`src/rtl/output_neuron_backprop_pkg.sv`:
```
// Shared types, limits and saturation helper for the output-neuron backward pass.
package nn_pkg;

  localparam int N_IN = 5;

  typedef logic        [9:0] act_t;
  typedef logic signed [9:0] weight_t;
  typedef logic signed [9:0] delta_t;

  localparam logic signed [23:0] W_MIN = -24'sd512;
  localparam logic signed [23:0] W_MAX = 24'sd511;

  // Intermediate results are carried at 24 bits so every product fits before clamping.
  function automatic weight_t sat10(input logic signed [23:0] v);
    if (v > W_MAX)
      return W_MAX[9:0];
    else if (v < W_MIN)
      return W_MIN[9:0];
    else
      return v[9:0];
  endfunction

endpackage

```
`src/rtl/output_neuron_backprop_if.sv`:
```
// Operand/result bundle between the backprop block and its controller.
interface output_neuron_backprop_if;
  import nn_pkg::*;

  logic    start;
  logic    ready;
  act_t    inVal      [N_IN];
  act_t    outVal;
  act_t    target;
  weight_t weight_in  [N_IN];
  weight_t weight_out [N_IN];
  logic    wr_en;
  logic    [2:0] wr_idx;
  weight_t wr_data;
  delta_t  delta;
  logic    done;

  modport master (
    output start, inVal, outVal, target, weight_in,
    input  ready, weight_out, wr_en, wr_idx, wr_data, delta, done
  );

  modport slave (
    input  start, inVal, outVal, target, weight_in,
    output ready, weight_out, wr_en, wr_idx, wr_data, delta, done
  );
endinterface

```
`src/rtl/output_neuron_backprop_weight_step.sv`:
```
// One weight update: w + ((delta * act) >>> (10 + LR_SHIFT)), saturated to 10 bits.
// Defining BP_GRAD_CLIP_EN limits each step to +/-DW_MAX before the addition.
module bp_weight_step
  import nn_pkg::*;
#(
  parameter int LR_SHIFT = 2,
  parameter int DW_MAX   = 8
) (
  input  delta_t  delta,
  input  act_t    in_val,
  input  weight_t weight,
  output weight_t new_weight
);

`ifdef BP_GRAD_CLIP_EN
  localparam bit CLIP_EN = 1'b1;
`else
  localparam bit CLIP_EN = 1'b0;
`endif

  localparam logic signed [20:0] DW_HI = 21'(DW_MAX);
  localparam logic signed [20:0] DW_LO = -DW_HI;

  logic signed [20:0] prod;
  logic signed [20:0] dw;
  logic signed [20:0] dw_c;
  logic signed [23:0] sum;

  // |delta| <= 512 and act <= 1023, so the product fits in 21 signed bits.
  always_comb begin
    prod = 21'(delta) * $signed({11'b0, in_val});
    dw   = prod >>> (10 + LR_SHIFT);
    dw_c = dw;
    if (CLIP_EN) begin
      if (dw > DW_HI)
        dw_c = DW_HI;
      else if (dw < DW_LO)
        dw_c = DW_LO;
    end
    sum        = 24'(weight) + 24'(dw_c);
    new_weight = sat10(sum);
  end

endmodule

```
`src/rtl/output_neuron_backprop.sv`:
```
// Backward pass for the 5-input output neuron: delta, then one weight update per cycle.
// Optional BP_GRAD_CLIP_EN (see bp_weight_step) bounds each weight step.
module output_neuron_backprop
  import nn_pkg::*;
#(
  parameter int LR_SHIFT = 2,
  parameter int DW_MAX   = 8
) (
  input logic                     clk,
  input logic                     rst,
  output_neuron_backprop_if.slave bus
);

  localparam logic [1:0] S_IDLE   = 2'd0;
  localparam logic [1:0] S_DELTA  = 2'd1;
  localparam logic [1:0] S_UPDATE = 2'd2;
  localparam logic [1:0] S_DONE   = 2'd3;
  localparam logic [2:0] IDX_LAST = 3'(N_IN - 1);

  logic [1:0] state;
  logic [2:0] idx;
  act_t       in_lat [N_IN];
  weight_t    w_lat  [N_IN];
  act_t       out_lat;
  act_t       tgt_lat;
  delta_t     delta_r;
  delta_t     delta_next;
  weight_t    w_new;

  logic signed [10:0] err;
  logic        [20:0] deriv;
  logic signed [23:0] eprod;

  // Sigmoid-style derivative out*(1-out) in Q0.10 peaks at 256 for out = 0.5.
  always_comb begin
    err        = $signed({1'b0, tgt_lat}) - $signed({1'b0, out_lat});
    deriv      = (21'(out_lat) * (21'd1024 - 21'(out_lat))) >> 10;
    eprod      = 24'(err) * $signed({3'b0, deriv});
    delta_next = sat10(eprod >>> 10);
  end

  bp_weight_step #(
    .LR_SHIFT (LR_SHIFT),
    .DW_MAX   (DW_MAX)
  ) u_step (
    .delta      (delta_r),
    .in_val     (in_lat[idx]),
    .weight     (w_lat[idx]),
    .new_weight (w_new)
  );

  always_ff @(posedge clk or posedge rst) begin
    if (rst) begin
      state   <= S_IDLE;
      idx     <= '0;
      out_lat <= '0;
      tgt_lat <= '0;
      delta_r <= '0;
      for (int k = 0; k < N_IN; k++) begin
        in_lat[k]         <= '0;
        w_lat[k]          <= '0;
        bus.weight_out[k] <= '0;
      end
    end else begin
      case (state)
        S_IDLE: begin
          if (bus.start) begin
            for (int k = 0; k < N_IN; k++) begin
              in_lat[k] <= bus.inVal[k];
              w_lat[k]  <= bus.weight_in[k];
            end
            out_lat <= bus.outVal;
            tgt_lat <= bus.target;
            idx     <= '0;
            state   <= S_DELTA;
          end
        end
        S_DELTA: begin
          delta_r <= delta_next;
          state   <= S_UPDATE;
        end
        S_UPDATE: begin
          bus.weight_out[idx] <= w_new;
          if (idx == IDX_LAST)
            state <= S_DONE;
          else
            idx <= idx + 3'd1;
        end
        default: state <= S_IDLE;
      endcase
    end
  end

  // The write strobe is visible in the same cycle the weight is computed.
  assign bus.ready   = (state == S_IDLE);
  assign bus.wr_en   = (state == S_UPDATE);
  assign bus.wr_idx  = bus.wr_en ? idx : 3'd0;
  assign bus.wr_data = bus.wr_en ? w_new : '0;
  assign bus.delta   = delta_r;
  assign bus.done    = (state == S_DONE);

endmodule

```
`src/flat_wrapper.sv`:
```
// flat-port wrapper written by rule: the top's interface ports become plain ports
module output_neuron_backprop_flat import nn_pkg::*;
#(
  parameter int LR_SHIFT = 2,
  parameter int DW_MAX   = 8
)
  (clk, rst, bus_start, bus_inVal, bus_outVal, bus_target, bus_weight_in, bus_ready, bus_weight_out, bus_wr_en, bus_wr_idx, bus_wr_data, bus_delta, bus_done);
  output_neuron_backprop_if bus_i ();
  input logic clk;
  input logic rst;
  input wire logic [$bits(bus_i.start)-1:0] bus_start;
  input wire logic [$bits(bus_i.inVal)-1:0] bus_inVal;
  input wire logic [$bits(bus_i.outVal)-1:0] bus_outVal;
  input wire logic [$bits(bus_i.target)-1:0] bus_target;
  input wire logic [$bits(bus_i.weight_in)-1:0] bus_weight_in;
  output wire logic [$bits(bus_i.ready)-1:0] bus_ready;
  output wire logic [$bits(bus_i.weight_out)-1:0] bus_weight_out;
  output wire logic [$bits(bus_i.wr_en)-1:0] bus_wr_en;
  output wire logic [$bits(bus_i.wr_idx)-1:0] bus_wr_idx;
  output wire logic [$bits(bus_i.wr_data)-1:0] bus_wr_data;
  output wire logic [$bits(bus_i.delta)-1:0] bus_delta;
  output wire logic [$bits(bus_i.done)-1:0] bus_done;
  assign bus_i.start = bus_start;
  assign bus_i.inVal = {>>{bus_inVal}};
  assign bus_i.outVal = bus_outVal;
  assign bus_i.target = bus_target;
  assign bus_i.weight_in = {>>{bus_weight_in}};
  assign bus_ready = bus_i.ready;
  assign bus_weight_out = {>>{bus_i.weight_out}};
  assign bus_wr_en = bus_i.wr_en;
  assign bus_wr_idx = bus_i.wr_idx;
  assign bus_wr_data = bus_i.wr_data;
  assign bus_delta = bus_i.delta;
  assign bus_done = bus_i.done;
  output_neuron_backprop #(.LR_SHIFT(LR_SHIFT), .DW_MAX(DW_MAX)) u_core (.clk(clk), .rst(rst), .bus(bus_i));
endmodule
```
`config.mk`:
```
export PLATFORM = asap7
export DESIGN_NAME = output_neuron_backprop_flat
export DESIGN_NICKNAME = d
export VERILOG_FILES = /design/src/rtl/output_neuron_backprop_pkg.sv /design/src/rtl/output_neuron_backprop_if.sv /design/src/rtl/output_neuron_backprop_weight_step.sv /design/src/rtl/output_neuron_backprop.sv /design/src/flat_wrapper.sv
export SDC_FILE = /design/constraint.sdc
export NUM_CORES = 1
export LEC_CHECK = 0
export BUFFER_PORTS_ARGS = -buffer_cell BUFx3_ASAP7_75t_R
export CORE_MARGIN = 1
export CORE_UTILIZATION = 45
export CORNER = TC
export DETAILED_ROUTE_END_ITERATION = 12
export GPL_TIMING_DRIVEN = 0
export PLACE_DENSITY = 0.76
export SETUP_SLACK_MARGIN = 2.0
export SLEW_MARGIN = 10
export SYNTH_ARGS = -nofsm -noshare
export SYNTH_HDL_FRONTEND = slang
export SYNTH_SLANG_ARGS = --single-unit
```
`constraint.sdc`:
```
# times in ps, capacitances in fF
create_clock -name clk -period 3140 [get_ports clk]
set_input_delay 628 -clock clk [delete_from_list [all_inputs] [get_ports clk]]
set_output_delay 628 -clock clk [all_outputs]
set_load 5 [all_outputs]
```
`asap7_excerpts/config.mk`:
```
# From asap7/config.mk (excerpt)
# A value set with ?= is a default, which the design's own settings replace.
export DONT_USE_CELLS          = *x1p*_ASAP7* *xp*_ASAP7*
export DONT_USE_CELLS          += SDF* ICG*
export IO_PLACER_H             ?= M4
export IO_PLACER_V             ?= M5
export PLACE_DENSITY ?= 0.60
export MIN_ROUTING_LAYER       ?= M2
export MIN_CLK_ROUTING_LAYER   ?= M4
export MAX_ROUTING_LAYER       ?= M7
```
`asap7_excerpts/tech.lef`:
```
# From asap7/lef/asap7_tech_1x_201209.lef (excerpt)
LAYER M2
  TYPE ROUTING ;
  DIRECTION HORIZONTAL ;
  WIDTH 0.018 ;
  PITCH 0.045 0.036 ;
END M2
LAYER M3
  TYPE ROUTING ;
  DIRECTION VERTICAL ;
  PITCH 0.036 ;
  WIDTH 0.018 ;
END M3
LAYER M4
  TYPE ROUTING ;
  DIRECTION HORIZONTAL ;
  PITCH 0.048 ;
  WIDTH 0.024 ;
END M4
LAYER M5
  TYPE ROUTING ;
  DIRECTION VERTICAL ;
  PITCH 0.048 ;
  WIDTH 0.024 ;
END M5
LAYER M6
  TYPE ROUTING ;
  DIRECTION HORIZONTAL ;
  PITCH 0.064 ;
  WIDTH 0.032 ;
END M6
LAYER M7
  TYPE ROUTING ;
  DIRECTION VERTICAL ;
  PITCH 0.064 ;
  WIDTH 0.032 ;
  TYPE ROUTING ;
  DIRECTION VERTICAL ;
END M7
# From asap7/lef/asap7sc7p5t_28_R_1x_220121a.lef (excerpt)
SITE asap7sc7p5t
  CLASS CORE ;
  SIZE 0.054 BY 0.270 ;
END asap7sc7p5t
```
`asap7_excerpts/setRC.tcl`:
```
# From asap7/setRC.tcl (excerpt)
# Resistance in kohm and capacitance in fF, per um of wire. Final timing uses extracted values instead.
set_layer_rc -layer M2 -resistance 4.62311E-02 -capacitance 1.84542E-01
set_layer_rc -layer M3 -resistance 3.63251E-02 -capacitance 1.53955E-01
set_layer_rc -layer M4 -resistance 2.03083E-02 -capacitance 1.89434E-01
set_layer_rc -layer M5 -resistance 1.93005E-02 -capacitance 1.71593E-01
set_layer_rc -layer M6 -resistance 1.18619E-02 -capacitance 1.76146E-01
set_layer_rc -layer M7 -resistance 1.25311E-02 -capacitance 1.47030E-01
set_wire_rc -signal -resistance 3.23151E-02 -capacitance 1.73323E-01
set_wire_rc -clock -resistance 5.13971E-02 -capacitance 1.44549E-01
```
`asap7_excerpts/cells.lib`:
```
/* An excerpt, not the whole library; the values are those that the flow read. It holds, for a
   selection of cell families, the type with the most instances after synthesis. It also covers part
   of the worst setup path after synthesis. Some of that path's arcs have their delay table, with
   only the index points near the path's slews and loads. Of an arc's conditions, only those that
   set its delay on the path are kept. All files have the units and conditions of the first.
   Everything else is left out. */
/* asap7/lib/NLDM/asap7sc7p5t_AO_RVT_TT_nldm_211120.lib.gz */
library (asap7sc7p5t_AO_RVT_TT_nldm_211120) {
  delay_model : table_lookup;
  capacitive_load_unit (1,ff);
  leakage_power_unit : "1pW";
  time_unit : "1ps";
  voltage_unit : "1V";
  nom_temperature : 25;
  nom_voltage : 0.7;
  operating_conditions (PVT_0P7V_25C) {
    process : 1;
    temperature : 25;
    voltage : 0.7;
  }
  lu_table_template (delay_template_7x7_x1) {
    variable_1 : input_net_transition;
    variable_2 : total_output_net_capacitance;
  }
  cell (AOI21x1_ASAP7_75t_R) {
    area : 0.11664;
    pin (Y) {
      direction : output;
      function : "(!A1 * !B) + (!A2 * !B)";
      timing () {
        related_pin : "A1";
        timing_sense : negative_unate;
        timing_type : combinational;
        cell_fall (delay_template_7x7_x1) {
          index_1 ("20, 40");
          index_2 ("2.88, 5.76");
          values ( \
            "19.2206, 27.3657", \
            "25.0564, 34.2292" \
          );
        }
      }
    }
    pin (A1) {
      direction : input;
      capacitance : 1.11252;
    }
    pin (A2) {
      direction : input;
      capacitance : 0.963289;
    }
    pin (B) {
      direction : input;
      capacitance : 1.13437;
    }
  }
}
/* asap7/lib/NLDM/asap7sc7p5t_INVBUF_RVT_TT_nldm_220122.lib.gz */
library (asap7sc7p5t_INVBUF_RVT_TT_nldm_211120) {
  lu_table_template (delay_template_7x7_x1) {
    variable_1 : input_net_transition;
    variable_2 : total_output_net_capacitance;
  }
  cell (BUFx3_ASAP7_75t_R) {
    area : 0.08748;
    pin (Y) {
      direction : output;
      function : "A";
      timing () {
        related_pin : "A";
        timing_sense : positive_unate;
        timing_type : combinational;
        cell_fall (delay_template_7x7_x1) {
          index_1 ("10, 20, 40, 80, 160");
          index_2 ("2.88, 5.76, 11.52, 23.04");
          values ( \
            "20.5664, 24.3236, 30.9962, 43.6936", \
            "24.2364, 27.9728, 34.4761, 47.1618", \
            "30.5576, 34.4179, 41.1153, 53.6814", \
            "39.3076, 43.3931, 50.3196, 63.009", \
            "51.374, 55.7983, 62.9923, 75.8811" \
          );
        }
      }
    }
    pin (A) {
      direction : input;
      capacitance : 0.62959;
    }
  }
  cell (INVx1_ASAP7_75t_R) {
    area : 0.04374;
    leakage_power () {
      value : 51.1588;
    }
    pin (Y) {
      direction : output;
      function : "!A";
    }
    pin (A) {
      direction : input;
      capacitance : 0.619928;
    }
  }
}
/* asap7/lib/NLDM/asap7sc7p5t_OA_RVT_TT_nldm_211120.lib.gz */
library (asap7sc7p5t_OA_RVT_TT_nldm_211120) {
  lu_table_template (delay_template_7x7_x1) {
    variable_1 : input_net_transition;
    variable_2 : total_output_net_capacitance;
  }
  cell (OA21x2_ASAP7_75t_R) {
    area : 0.10206;
    leakage_power () {
      value : 177.822;
    }
    pin (Y) {
      direction : output;
      function : "(A1 * B) + (A2 * B)";
      timing () {
        related_pin : "B";
        timing_sense : positive_unate;
        timing_type : combinational;
        when : "(A1 * !A2)";
        cell_fall (delay_template_7x7_x1) {
          index_1 ("5, 10");
          index_2 ("1.44, 2.88");
          values ( \
            "16.9089, 19.8966", \
            "18.7101, 21.695" \
          );
        }
      }
    }
    pin (A1) {
      direction : input;
      capacitance : 0.554684;
    }
    pin (A2) {
      direction : input;
      capacitance : 0.584891;
    }
    pin (B) {
      direction : input;
      capacitance : 0.572654;
    }
  }
}
/* asap7/lib/NLDM/asap7sc7p5t_SEQ_RVT_TT_nldm_220123.lib */
library (asap7sc7p5t_SEQ_RVT_TT_nldm_220123) {
  lu_table_template (delay_template_7x7) {
    variable_1 : input_net_transition;
    variable_2 : total_output_net_capacitance;
  }
  cell (DFFASRHQNx1_ASAP7_75t_R) {
    area : 0.37908;
    leakage_power () {
      value : 288.555;
    }
    pin (QN) {
      direction : output;
      function : "IQN";
      timing () {
        related_pin : "CLK";
        timing_sense : non_unate;
        timing_type : rising_edge;
        cell_fall (delay_template_7x7) {
          index_1 ("5, 10");
          index_2 ("2.88, 5.76, 11.52");
          values ( \
            "67.2161, 80.6453, 102.26", \
            "68.9454, 82.3745, 103.994" \
          );
        }
      }
    }
    pin (CLK) {
      direction : input;
      capacitance : 0.462899;
    }
    pin (D) {
      direction : input;
      capacitance : 0.561679;
    }
    pin (RESETN) {
      direction : input;
      capacitance : 0.73979;
    }
    pin (SETN) {
      direction : input;
      capacitance : 1.07945;
    }
    ff (IQN,IQNN) {
      clear : "!SETN";
      clocked_on : "CLK";
      next_state : "!D";
      preset : "!RESETN";
    }
  }
}
/* asap7/lib/NLDM/asap7sc7p5t_SIMPLE_RVT_TT_nldm_211120.lib.gz */
library (asap7sc7p5t_SIMPLE_RVT_TT_nldm_211120) {
  lu_table_template (delay_template_7x7_x1) {
    variable_1 : input_net_transition;
    variable_2 : total_output_net_capacitance;
  }
  cell (AND2x2_ASAP7_75t_R) {
    area : 0.08748;
    pin (Y) {
      direction : output;
      function : "(A * B)";
      timing () {
        related_pin : "A";
        timing_sense : positive_unate;
        timing_type : combinational;
        cell_fall (delay_template_7x7_x1) {
          index_1 ("20, 40");
          index_2 ("1.44, 2.88");
          values ( \
            "25.4196, 28.5315", \
            "32.0602, 35.2617" \
          );
        }
      }
    }
    pin (A) {
      direction : input;
      capacitance : 0.483326;
    }
    pin (B) {
      direction : input;
      capacitance : 0.526322;
    }
  }
  cell (FAx1_ASAP7_75t_R) {
    area : 0.20412;
    leakage_power () {
      value : 212.189;
    }
    pin (CON) {
      direction : output;
      function : "(!A * !B) + (!A * !CI) + (!B * !CI)";
      timing () {
        related_pin : "CI";
        timing_sense : negative_unate;
        timing_type : combinational;
        when : "(!A * B)";
        cell_rise (delay_template_7x7_x1) {
          index_1 ("10, 20, 40");
          index_2 ("0.72, 1.44, 2.88, 5.76, 11.52");
          values ( \
            "20.0723, 25.8776, 37.3081, 60.1437, 105.255", \
            "23.0903, 28.9828, 40.3977, 63.193, 108.287", \
            "29.4827, 35.5839, 47.0042, 69.6555, 114.823" \
          );
        }
      }
    }
    pin (SN) {
      direction : output;
      function : "(A * B * !CI) + (A * !B * CI) + (!A * B * CI) + (!A * !B * !CI)";
    }
    pin (A) {
      direction : input;
      capacitance : 1.82696;
    }
    pin (B) {
      direction : input;
      capacitance : 1.99671;
    }
    pin (CI) {
      direction : input;
      capacitance : 1.49446;
    }
  }
  cell (NAND2x1_ASAP7_75t_R) {
    area : 0.08748;
    leakage_power () {
      value : 91.2355;
    }
    pin (Y) {
      direction : output;
      function : "(!A) + (!B)";
    }
    pin (A) {
      direction : input;
      capacitance : 0.990183;
    }
    pin (B) {
      direction : input;
      capacitance : 0.990331;
    }
  }
  cell (NAND2x2_ASAP7_75t_R) {
    area : 0.1458;
    pin (Y) {
      direction : output;
      function : "(!A) + (!B)";
      timing () {
        related_pin : "B";
        timing_sense : negative_unate;
        timing_type : combinational;
        cell_rise (delay_template_7x7_x1) {
          index_1 ("10, 20, 40");
          index_2 ("5.76, 11.52, 23.04");
          values ( \
            "19.2224, 30.8196, 53.7091", \
            "22.8014, 34.3481, 57.3793", \
            "30.0821, 42.0118, 64.8345" \
          );
        }
      }
    }
    pin (A) {
      direction : input;
      capacitance : 1.92205;
    }
    pin (B) {
      direction : input;
      capacitance : 2.03952;
    }
  }
}
```
# Word level (Yosys, flattened, before mapping)
# Cells that the tools add are included.
classes:
  addsub: 4
  mul: 3
  n_lt_le_gt_ge: 6
  eq_ne: 7
  mux: 21
  bitwise_logic: 1
  n_reduce_logical: 6
ops:
  columns: ["op", "n"]
  rows:
  - ["$mux W10", 10]
  - ["$bmux W10 S3", 2]
  - ["$bwmux W50", 1]
  - ["$demux W10 S3", 1]
  - ["$mul A11 B12 Y23", 1]
  - ["$mul A10 B11 Y21", 1]
  - ["$mul A10 B21 Y21", 1]
  - ["$gt A13 B10 Y1 const B", 1]
  - ["$lt A13 B10 Y1 const B", 1]
  - ["$sub A11 B10 Y12 const A", 1]
  - ["$add A10 B9 Y11", 1]
  - ["$gt A11 B10 Y1 const B", 1]
  - ["$lt A11 B10 Y1 const B", 1]
  - ["$sub A10 B10 Y11", 1]
  - ["$mux W3", 3]
  - ["$ne A2 B2 Y1 const B", 3]
  - ["$pmux W2 S3", 1]
  - ["$pmux W3 S2", 1]
  - ["$eq A2 B2 Y1 const B", 2]
  - ["$ge A4 B4 Y1 const B", 1]
  - ["$lt A4 B1 Y1 const B", 1]
  - ["$mux W2", 2]
  - ["$not A3 Y4", 1]
  - ["$reduce_and A2 Y1", 2]
  - ["other kinds (7)", 7]
totals:
  reg_bits: 185
  input_bits: 123
  wordCells: 68

# Longest topological paths before layout
logic_depth:
  ltp_word: 10
  depth_mapped: 49
  depth_no_buf: 45

# Hierarchy
# A second synthesis with hierarchy kept.
hier_totals:
  hier_cells: 2427
  hier_area_um2: 296.878
by_module_without_submodules:
  columns: ["mod", "n_inst", "cells_each", "area_per_inst_um2", "seq_area_each_um2"]
  rows:
  - ["output_neuron_backprop", 1, 1803, 229.358, 70.130]
  - ["bp_weight_step", 1, 624, 67.520, 0.000]

# Least setup slack after synthesis
# No wires, ideal clock.
synth_timing:
  path_kind: "register to output"
  start: "reg u_core.idx[0]"
  end: "out bus_wr_data[1]"
  arrival_ps: 1364.3
  t_required_ps: 2512.0
  path_slack_ps: 1147.7
  stages_incl_launch_ff: 45
  path_buffers: 7
  path_cell_list: "DFFASRHQNx1 -> BUFx3 -> BUFx3 -> BUFx2 -> BUFx2 -> BUFx2 -> AND2x2 -> AO21x1 -> OA22x2 -> OA21x2 -> BUFx2 -> NOR2x1 -> FAx1 -> INVx1 -> FAx1 -> INVx1 -> FAx1 -> INVx1 -> [9 not listed] -> AND2x2 -> FAx1 -> INVx1 -> FAx1 -> INVx1 -> FAx1 -> INVx1 -> FAx1 -> INVx1 -> FAx1 -> INVx1 -> FAx1 -> AND5x1 -> INVx1 -> OR3x2 -> BUFx3 -> NAND2x2 -> AOI21x1"
synth_between:
  elab_chain_cells: 10
  elab_cells_between_ends: 14
synth_lines:
  columns: ["item", "line_no", "rtl"]
  rows:
  - ["from (decl)", "output_neuron_backprop.sv:21", "logic [2:0] idx;"]
  - ["from (signal assigned)", "output_neuron_backprop.sv:87", "idx <= idx + 3'd1;"]
  - ["$not A3 Y4 (not written as such) (*)", "output_neuron_backprop.sv:47, output_neuron_backprop.sv:48", null]
  - ["$bmux W10 S3", "output_neuron_backprop.sv:47", ".in_val (in_lat[idx]),"]
  - ["$mux W10 (not written as such) (2 in a row)", "output_neuron_backprop.sv:47", null]
  - ["$mul A10 B11 Y21", "output_neuron_backprop_weight_step.sv:31", "prod = 21'(delta) * $signed({11'b0, in_val});"]
  - ["$add A10 B9 Y11 (*)", "output_neuron_backprop_weight_step.sv:40", "sum = 24'(weight) + 24'(dw_c);"]
  - ["$lt A11 B10 Y1", "output_neuron_backprop_pkg.sv:17", "else if (v < W_MIN)"]
  - ["$mux W10", "output_neuron_backprop_pkg.sv:17", null]
  - ["$mux W10 (*)", "output_neuron_backprop_pkg.sv:15", "if (v > W_MAX)"]
  - ["$mux W10 (*)", "output_neuron_backprop.sv:98", "assign bus.wr_data = bus.wr_en ? w_new : '0;"]
  - ["to (decl)", "flat_wrapper.sv:20", "output wire logic [$bits(bus_i.wr_data)-1:0] bus_wr_data;"]
# Mark *: on every way between the ends. The rest lies on a longest branch, timed or not. The select of a mux whose other input is x is not followed.

# Worst setup path after layout
layout_timing:
  start: "reg u_core.idx[0]"
  end: "out bus_wr_data[7]"
# The elaborated chain is that of the path after synthesis.

# Use of the excerpt's cells after synthesis
synth_cells_by_type:
  columns: ["cell_type", "n", "area_um2"]
  rows:
  - ["INVx1", 347, 15.178]
  - ["OA21x2", 186, 18.983]
  - ["DFFASRHQNx1", 185, 70.130]
  - ["NAND2x1", 171, 14.959]
  - ["FAx1", 162, 33.067]
  - ["AND2x2", 116, 10.148]
  - ["AOI21x1", 16, 1.866]
  - ["BUFx3", 8, 0.700]
  - ["NAND2x2", 6, 0.875]
  - ["types not in the excerpt (38)", 972, 106.536]
  - ["all cells", 2169, 272.442]

# Worst setup path after synthesis, arc by arc
# No wires, ideal clock.
synth_launch:
  path_kind: "register to output"
  launch_clk_at_ps: 0.0
synth_arcs:
  columns: ["cell_type", "pins", "edges", "input_slew_ps", "output_load_fF", "arc_delay_ps"]
  rows:
  - ["DFFASRHQNx1", "CLK->QN", "rise->fall", 0.0, 3.98, 70.6]
  - ["BUFx3", "A->Y", "fall->fall", 45.1, 6.58, 36.5]
  - ["BUFx3", "A->Y", "fall->fall", 20.2, 6.97, 29.4]
  - ["BUFx2", "A->Y", "fall->fall", 20.2, 5.96, 32.4]
  - ["BUFx2", "A->Y", "fall->fall", 24.4, 6.92, 35.5]
  - ["BUFx2", "A->Y", "fall->fall", 27.6, 5.75, 34.5]
  - ["AND2x2", "A->Y", "fall->fall", 23.9, 0.57, 24.8]
  - ["AO21x1", "B->Y", "fall->fall", 7.5, 0.50, 20.5]
  - ["OA22x2", "B1->Y", "fall->fall", 8.8, 0.57, 24.9]
  - ["OA21x2", "B->Y", "fall->fall", 9.2, 1.55, 18.7]
  - ["BUFx2", "A->Y", "fall->fall", 12.0, 7.22, 31.6]
  - ["NOR2x1", "B->Y", "fall->rise", 28.4, 1.82, 19.5]
  - ["[23 not listed]", null, null, null, null, null]
  - ["INVx1", "A->Y", "rise->fall", 34.0, 1.49, 16.7]
  - ["FAx1", "CI->CON", "fall->rise", 18.3, 0.62, 21.7]
  - ["INVx1", "A->Y", "rise->fall", 34.0, 1.49, 16.7]
  - ["FAx1", "CI->CON", "fall->rise", 18.3, 0.62, 21.7]
  - ["INVx1", "A->Y", "rise->fall", 34.0, 1.49, 16.7]
  - ["FAx1", "CI->CON", "fall->rise", 18.3, 3.07, 41.4]
  - ["AND5x1", "B->Y", "rise->rise", 72.2, 0.62, 49.7]
  - ["INVx1", "A->Y", "rise->fall", 17.0, 0.58, 8.8]
  - ["OR3x2", "C->Y", "fall->fall", 8.8, 2.81, 39.9]
  - ["BUFx3", "A->Y", "fall->fall", 19.3, 14.26, 37.3]
  - ["NAND2x2", "B->Y", "fall->rise", 36.1, 6.51, 30.2]
  - ["AOI21x1", "A1->Y", "rise->fall", 37.2, 5.00, 30.9]
synth_path_end:
  arrival_ps: 1364.3
  t_required_ps: 2512.0
  path_slack_ps: 1147.7

==> reports/qor.json <==
{
  "outcome": "finished, final reports clean",
  "timing.rr.start": "u_core.out_lat[3]$_DFFE_PP0P_",
  "holdCritPathClass": "reg -> reg",
  "grt_pass1_wl_microns": 10180,
  "finClkSkew_ps": 15.39,
  "synth_area_leaders": "DFFASRHQNx1_ASAP7_75t_R, FAx1_ASAP7_75t_R, XNOR2x2_ASAP7_75t_R, OA21x2_ASAP7_75t_R, INVx1_ASAP7_75t_R",
  "vias_per_cell": 7.396,
  "num_vias": 20460,
  "capture_point_of_the_critical_path": "bus_wr_data[7]",
  "initial_core_util_pct": 45.63,
  "worst_setup_path_startpoint": "u_core.idx[0]$_DFFE_PP0P_",
  "post_route_insts_no_fill": 2766,
  "synth_top_flop_cell": "DFFASRHQNx1_ASAP7_75t_R",
  "post-cts-setup-buffers": 0,
  "detailedRoute.firstIterationViolations": 522,
  "nets": 2858,
  "worst_setup_path_start_kind": "register",
  "cts_num_sinks": 185,
  "post-place-cells": 2734,
  "timing.setup.critical_path_class": "reg -> out",
  "cts-resized-gates": 0,
  "setup.worst_path.end_class": "output port",
  "n_fill_cell": 2941,
  "fin_crit_ps": 2278,
  "finalSetupViolCount": 0,
  "synth_seq_cells": 185,
  "synth_seq_area_share_pct": 25.74,
  "totalNegativeSetupSlack_ps": 0,
  "crit_arrival_ps": 1650,
  "dieArea_sq_um": 707.8,
  "unrepaired_setup_endpoints_after_global_routing": "no",
  "finalHoldViolCount": 0,
  "share_of_final_layout_standard_cells_stronger_than_drive_strength_1_pct": 39.60,
  "port_buffer_count": 198,
  "layout_commonest_cell": "INVx1_ASAP7_75t_R",
  "max_slew_margin_pct": 44.99,
  "ff_latch_area_sq_um": 70.13,
  "detailedRoute.firstPassIterationCount": 7,
  "maxCapViolCount": 0,
  "placer_congestion_estimate": 0.6167,
  "worst_path_max_delay_cell": "DFFASRHQNx1_ASAP7_75t_R",
  "detail_route.wirelength_microns": 6634,
  "synth.distinct_cells": 47,
  "setup.reg_to_reg.worst_slack_ps": 1459,
  "ant_nets": 0,
  "cts-buffers-inserted": 17,
  "grt_start_max_net_pins": 52,
  "dp.final_hpwl_microns": 5489,
  "clk_transition_reported_paths_ps": 18,
  "drc_errors": 0,
  "worst-r2r-cell-count": 44,
  "final_standard_cell_utilization_of_the_core_pct": 52.48,
  "critical_path.max_fanout": 10,
  "clock_latency_ps": 94,
  "timing.rr.end": "u_core.bus.delta[1]$_DFFE_PP0P_",
  "report.final.slew_viol_count": 0,
  "worstPathRequired_ps": 2512,
  "grt_util_all_layers_pct": 11.32,
  "cts-hold-fix-buffers": 0,
  "area_occupied_by_multi_input_gates_sq_um": 177.0,
  "cell_type_with_the_highest_occurrence_count_on_the_critical_path": "FAx1_ASAP7_75t_R",
  "syn_to_final_growth_pct": 15.01,
  "grt_overflow_total": 0,
  "die-width_microns": 26.61,
  "cts-root-to-sink-buffers": 2,
  "htreeDepth": 4,
  "num_rows": 90,
  "worstMarginPinSlew_ps": 176.0,
  "clock_root_buffer": "BUFx8_ASAP7_75t_R",
  "cts_tree": "built",
  "syn_area_sq_um": 272.4,
  "die_h_microns": 26.61,
  "fmax_mhz": 438.9,
  "vias_in_the_first_global_route": 19190,
  "synth.largest_area_cell": "DFFASRHQNx1_ASAP7_75t_R",
  "placeableCoreArea_sq_um": 597.1,
  "number_of_instances_on_the_worst_hold_path": 1,
  "synth_top_area_share_pct": 25.74,
  "synth_warnings": 1,
  "async_reset_ff_share_pct": 100.0,
  "antenna_cells_inserted": 0,
  "syn-mean-instance-area_sq_um": 0.1256,
  "routedWlPerCell_microns": 2.398,
  "finalCritPeriodShare_pct": 72.56,
  "timing.critical_path.slowest_cell_delay_ps": 79,
  "post_synth_inst_count": 2169,
  "boundaryPins": 199,
  "most-common-layout-cells": "INVx1_ASAP7_75t_R, BUFx3_ASAP7_75t_R, OA21x2_ASAP7_75t_R"
}
## stage by stage
stage	instance area, sq um	worst slack (ps)	hold WS, ps
final	313.3	861.5	56.69
after CTS	313.3	865.9	56.51
after floorplan	280.5	1148	55.28
after global routing	313.3	793.9	58.78
after global placement	303.1	989.2	56.75
after detailed placement	304.4	970.1	57.02
## critical path, delay by kind of cell (launching register included)
kind	cells	cell delay, ps
buffers and inverters	16	424
AND/OR/NAND/NOR	7	231
adder cells (fa/ha/maj)	13	557
flip-flops	1	79
AO/OA/AOI/OAI	7	208
XOR/XNOR	1	47
## how the worst min path moves through the flow
stage                                               start                                    end  slack, ps
floorplan           u_core.bus.weight_out[11]$_DFFE_PP0P_  u_core.bus.weight_out[11]$_DFFE_PP0P_         55
global placement     u_core.bus.weight_out[3]$_DFFE_PP0P_   u_core.bus.weight_out[3]$_DFFE_PP0P_         57
detailed placement   u_core.bus.weight_out[3]$_DFFE_PP0P_   u_core.bus.weight_out[3]$_DFFE_PP0P_         57
CTS                  u_core.bus.weight_out[3]$_DFFE_PP0P_   u_core.bus.weight_out[3]$_DFFE_PP0P_         57
global route         u_core.bus.weight_out[3]$_DFFE_PP0P_   u_core.bus.weight_out[3]$_DFFE_PP0P_         59
finish              u_core.bus.weight_out[22]$_DFFE_PP0P_  u_core.bus.weight_out[22]$_DFFE_PP0P_         57
## cell families (layout without fill, tap and decap cells)
group | after synthesis | in the layout | synth area share (%)
AO/OA/AOI/OAI | 488 | 488 | 19.95
buffers and inverters | 478 | 711 | 9.285
adder cells (fa/ha/maj) | 204 | 204 | 14.16
XOR/XNOR | 162 | 162 | 9.569
flip-flops | 185 | 185 | 25.74
other | 1 | 185 | 0.01605
AND/OR/NAND/NOR | 651 | 651 | 21.28
## synth_stat cells (14+ instances only)
master                     n
OR2x2_ASAP7_75t_R         83
NOR2x1_ASAP7_75t_R       121
AND2x2_ASAP7_75t_R       116
AO221x1_ASAP7_75t_R       14
AOI22x1_ASAP7_75t_R       41
MAJx2_ASAP7_75t_R         42
AOI21x1_ASAP7_75t_R       16
AO21x1_ASAP7_75t_R       125
XNOR2x2_ASAP7_75t_R      121
OA211x2_ASAP7_75t_R       44
OA21x2_ASAP7_75t_R       186
BUFx2_ASAP7_75t_R        112
INVx1_ASAP7_75t_R        347
DFFASRHQNx1_ASAP7_75t_R  185
FAx1_ASAP7_75t_R         162
XOR2x2_ASAP7_75t_R        35
NAND2x1_ASAP7_75t_R      171
OR3x1_ASAP7_75t_R         51
AND3x1_ASAP7_75t_R        74
## metal layers
layer | vias to the layer above | routed length, microns | track usage [%]
M2 | 11450 | 2081 | 25.15
M1 | 7229 | - | -
M5 | 11 | 228 | 2.536
M4 | 195 | 903 | 3.329
M3 | 1573 | 3416 | 24.09
M6 | 2 | 4 | 0
M7 | - | 0 | 0
## cell type report
class                      instances  share of cell area (%)
buffer                           128                   3.173
clock buffer                      19                   1.815
clock inverter                    13                   1.033
inverter                         350                   4.914
multi-input combinational       1505                   56.48
sequential                       185                   22.38
tap                              180                   1.675
tie                              185                   2.582
timing repair buffer             201                   5.947
## flip-flops by register name (all words and copies together), names as in the netlist
signal                 count
u_core.tgt_lat            10
u_core.bus.weight_out     50
u_core.idx                 3
u_core.out_lat            10
u_core.in_lat             50
u_core.w_lat              50
u_core.bus.delta          10
u_core.state               2
Power is not shown: default switching activity piles up to over one toggle a cycle in this logic, so the estimate is an artifact.
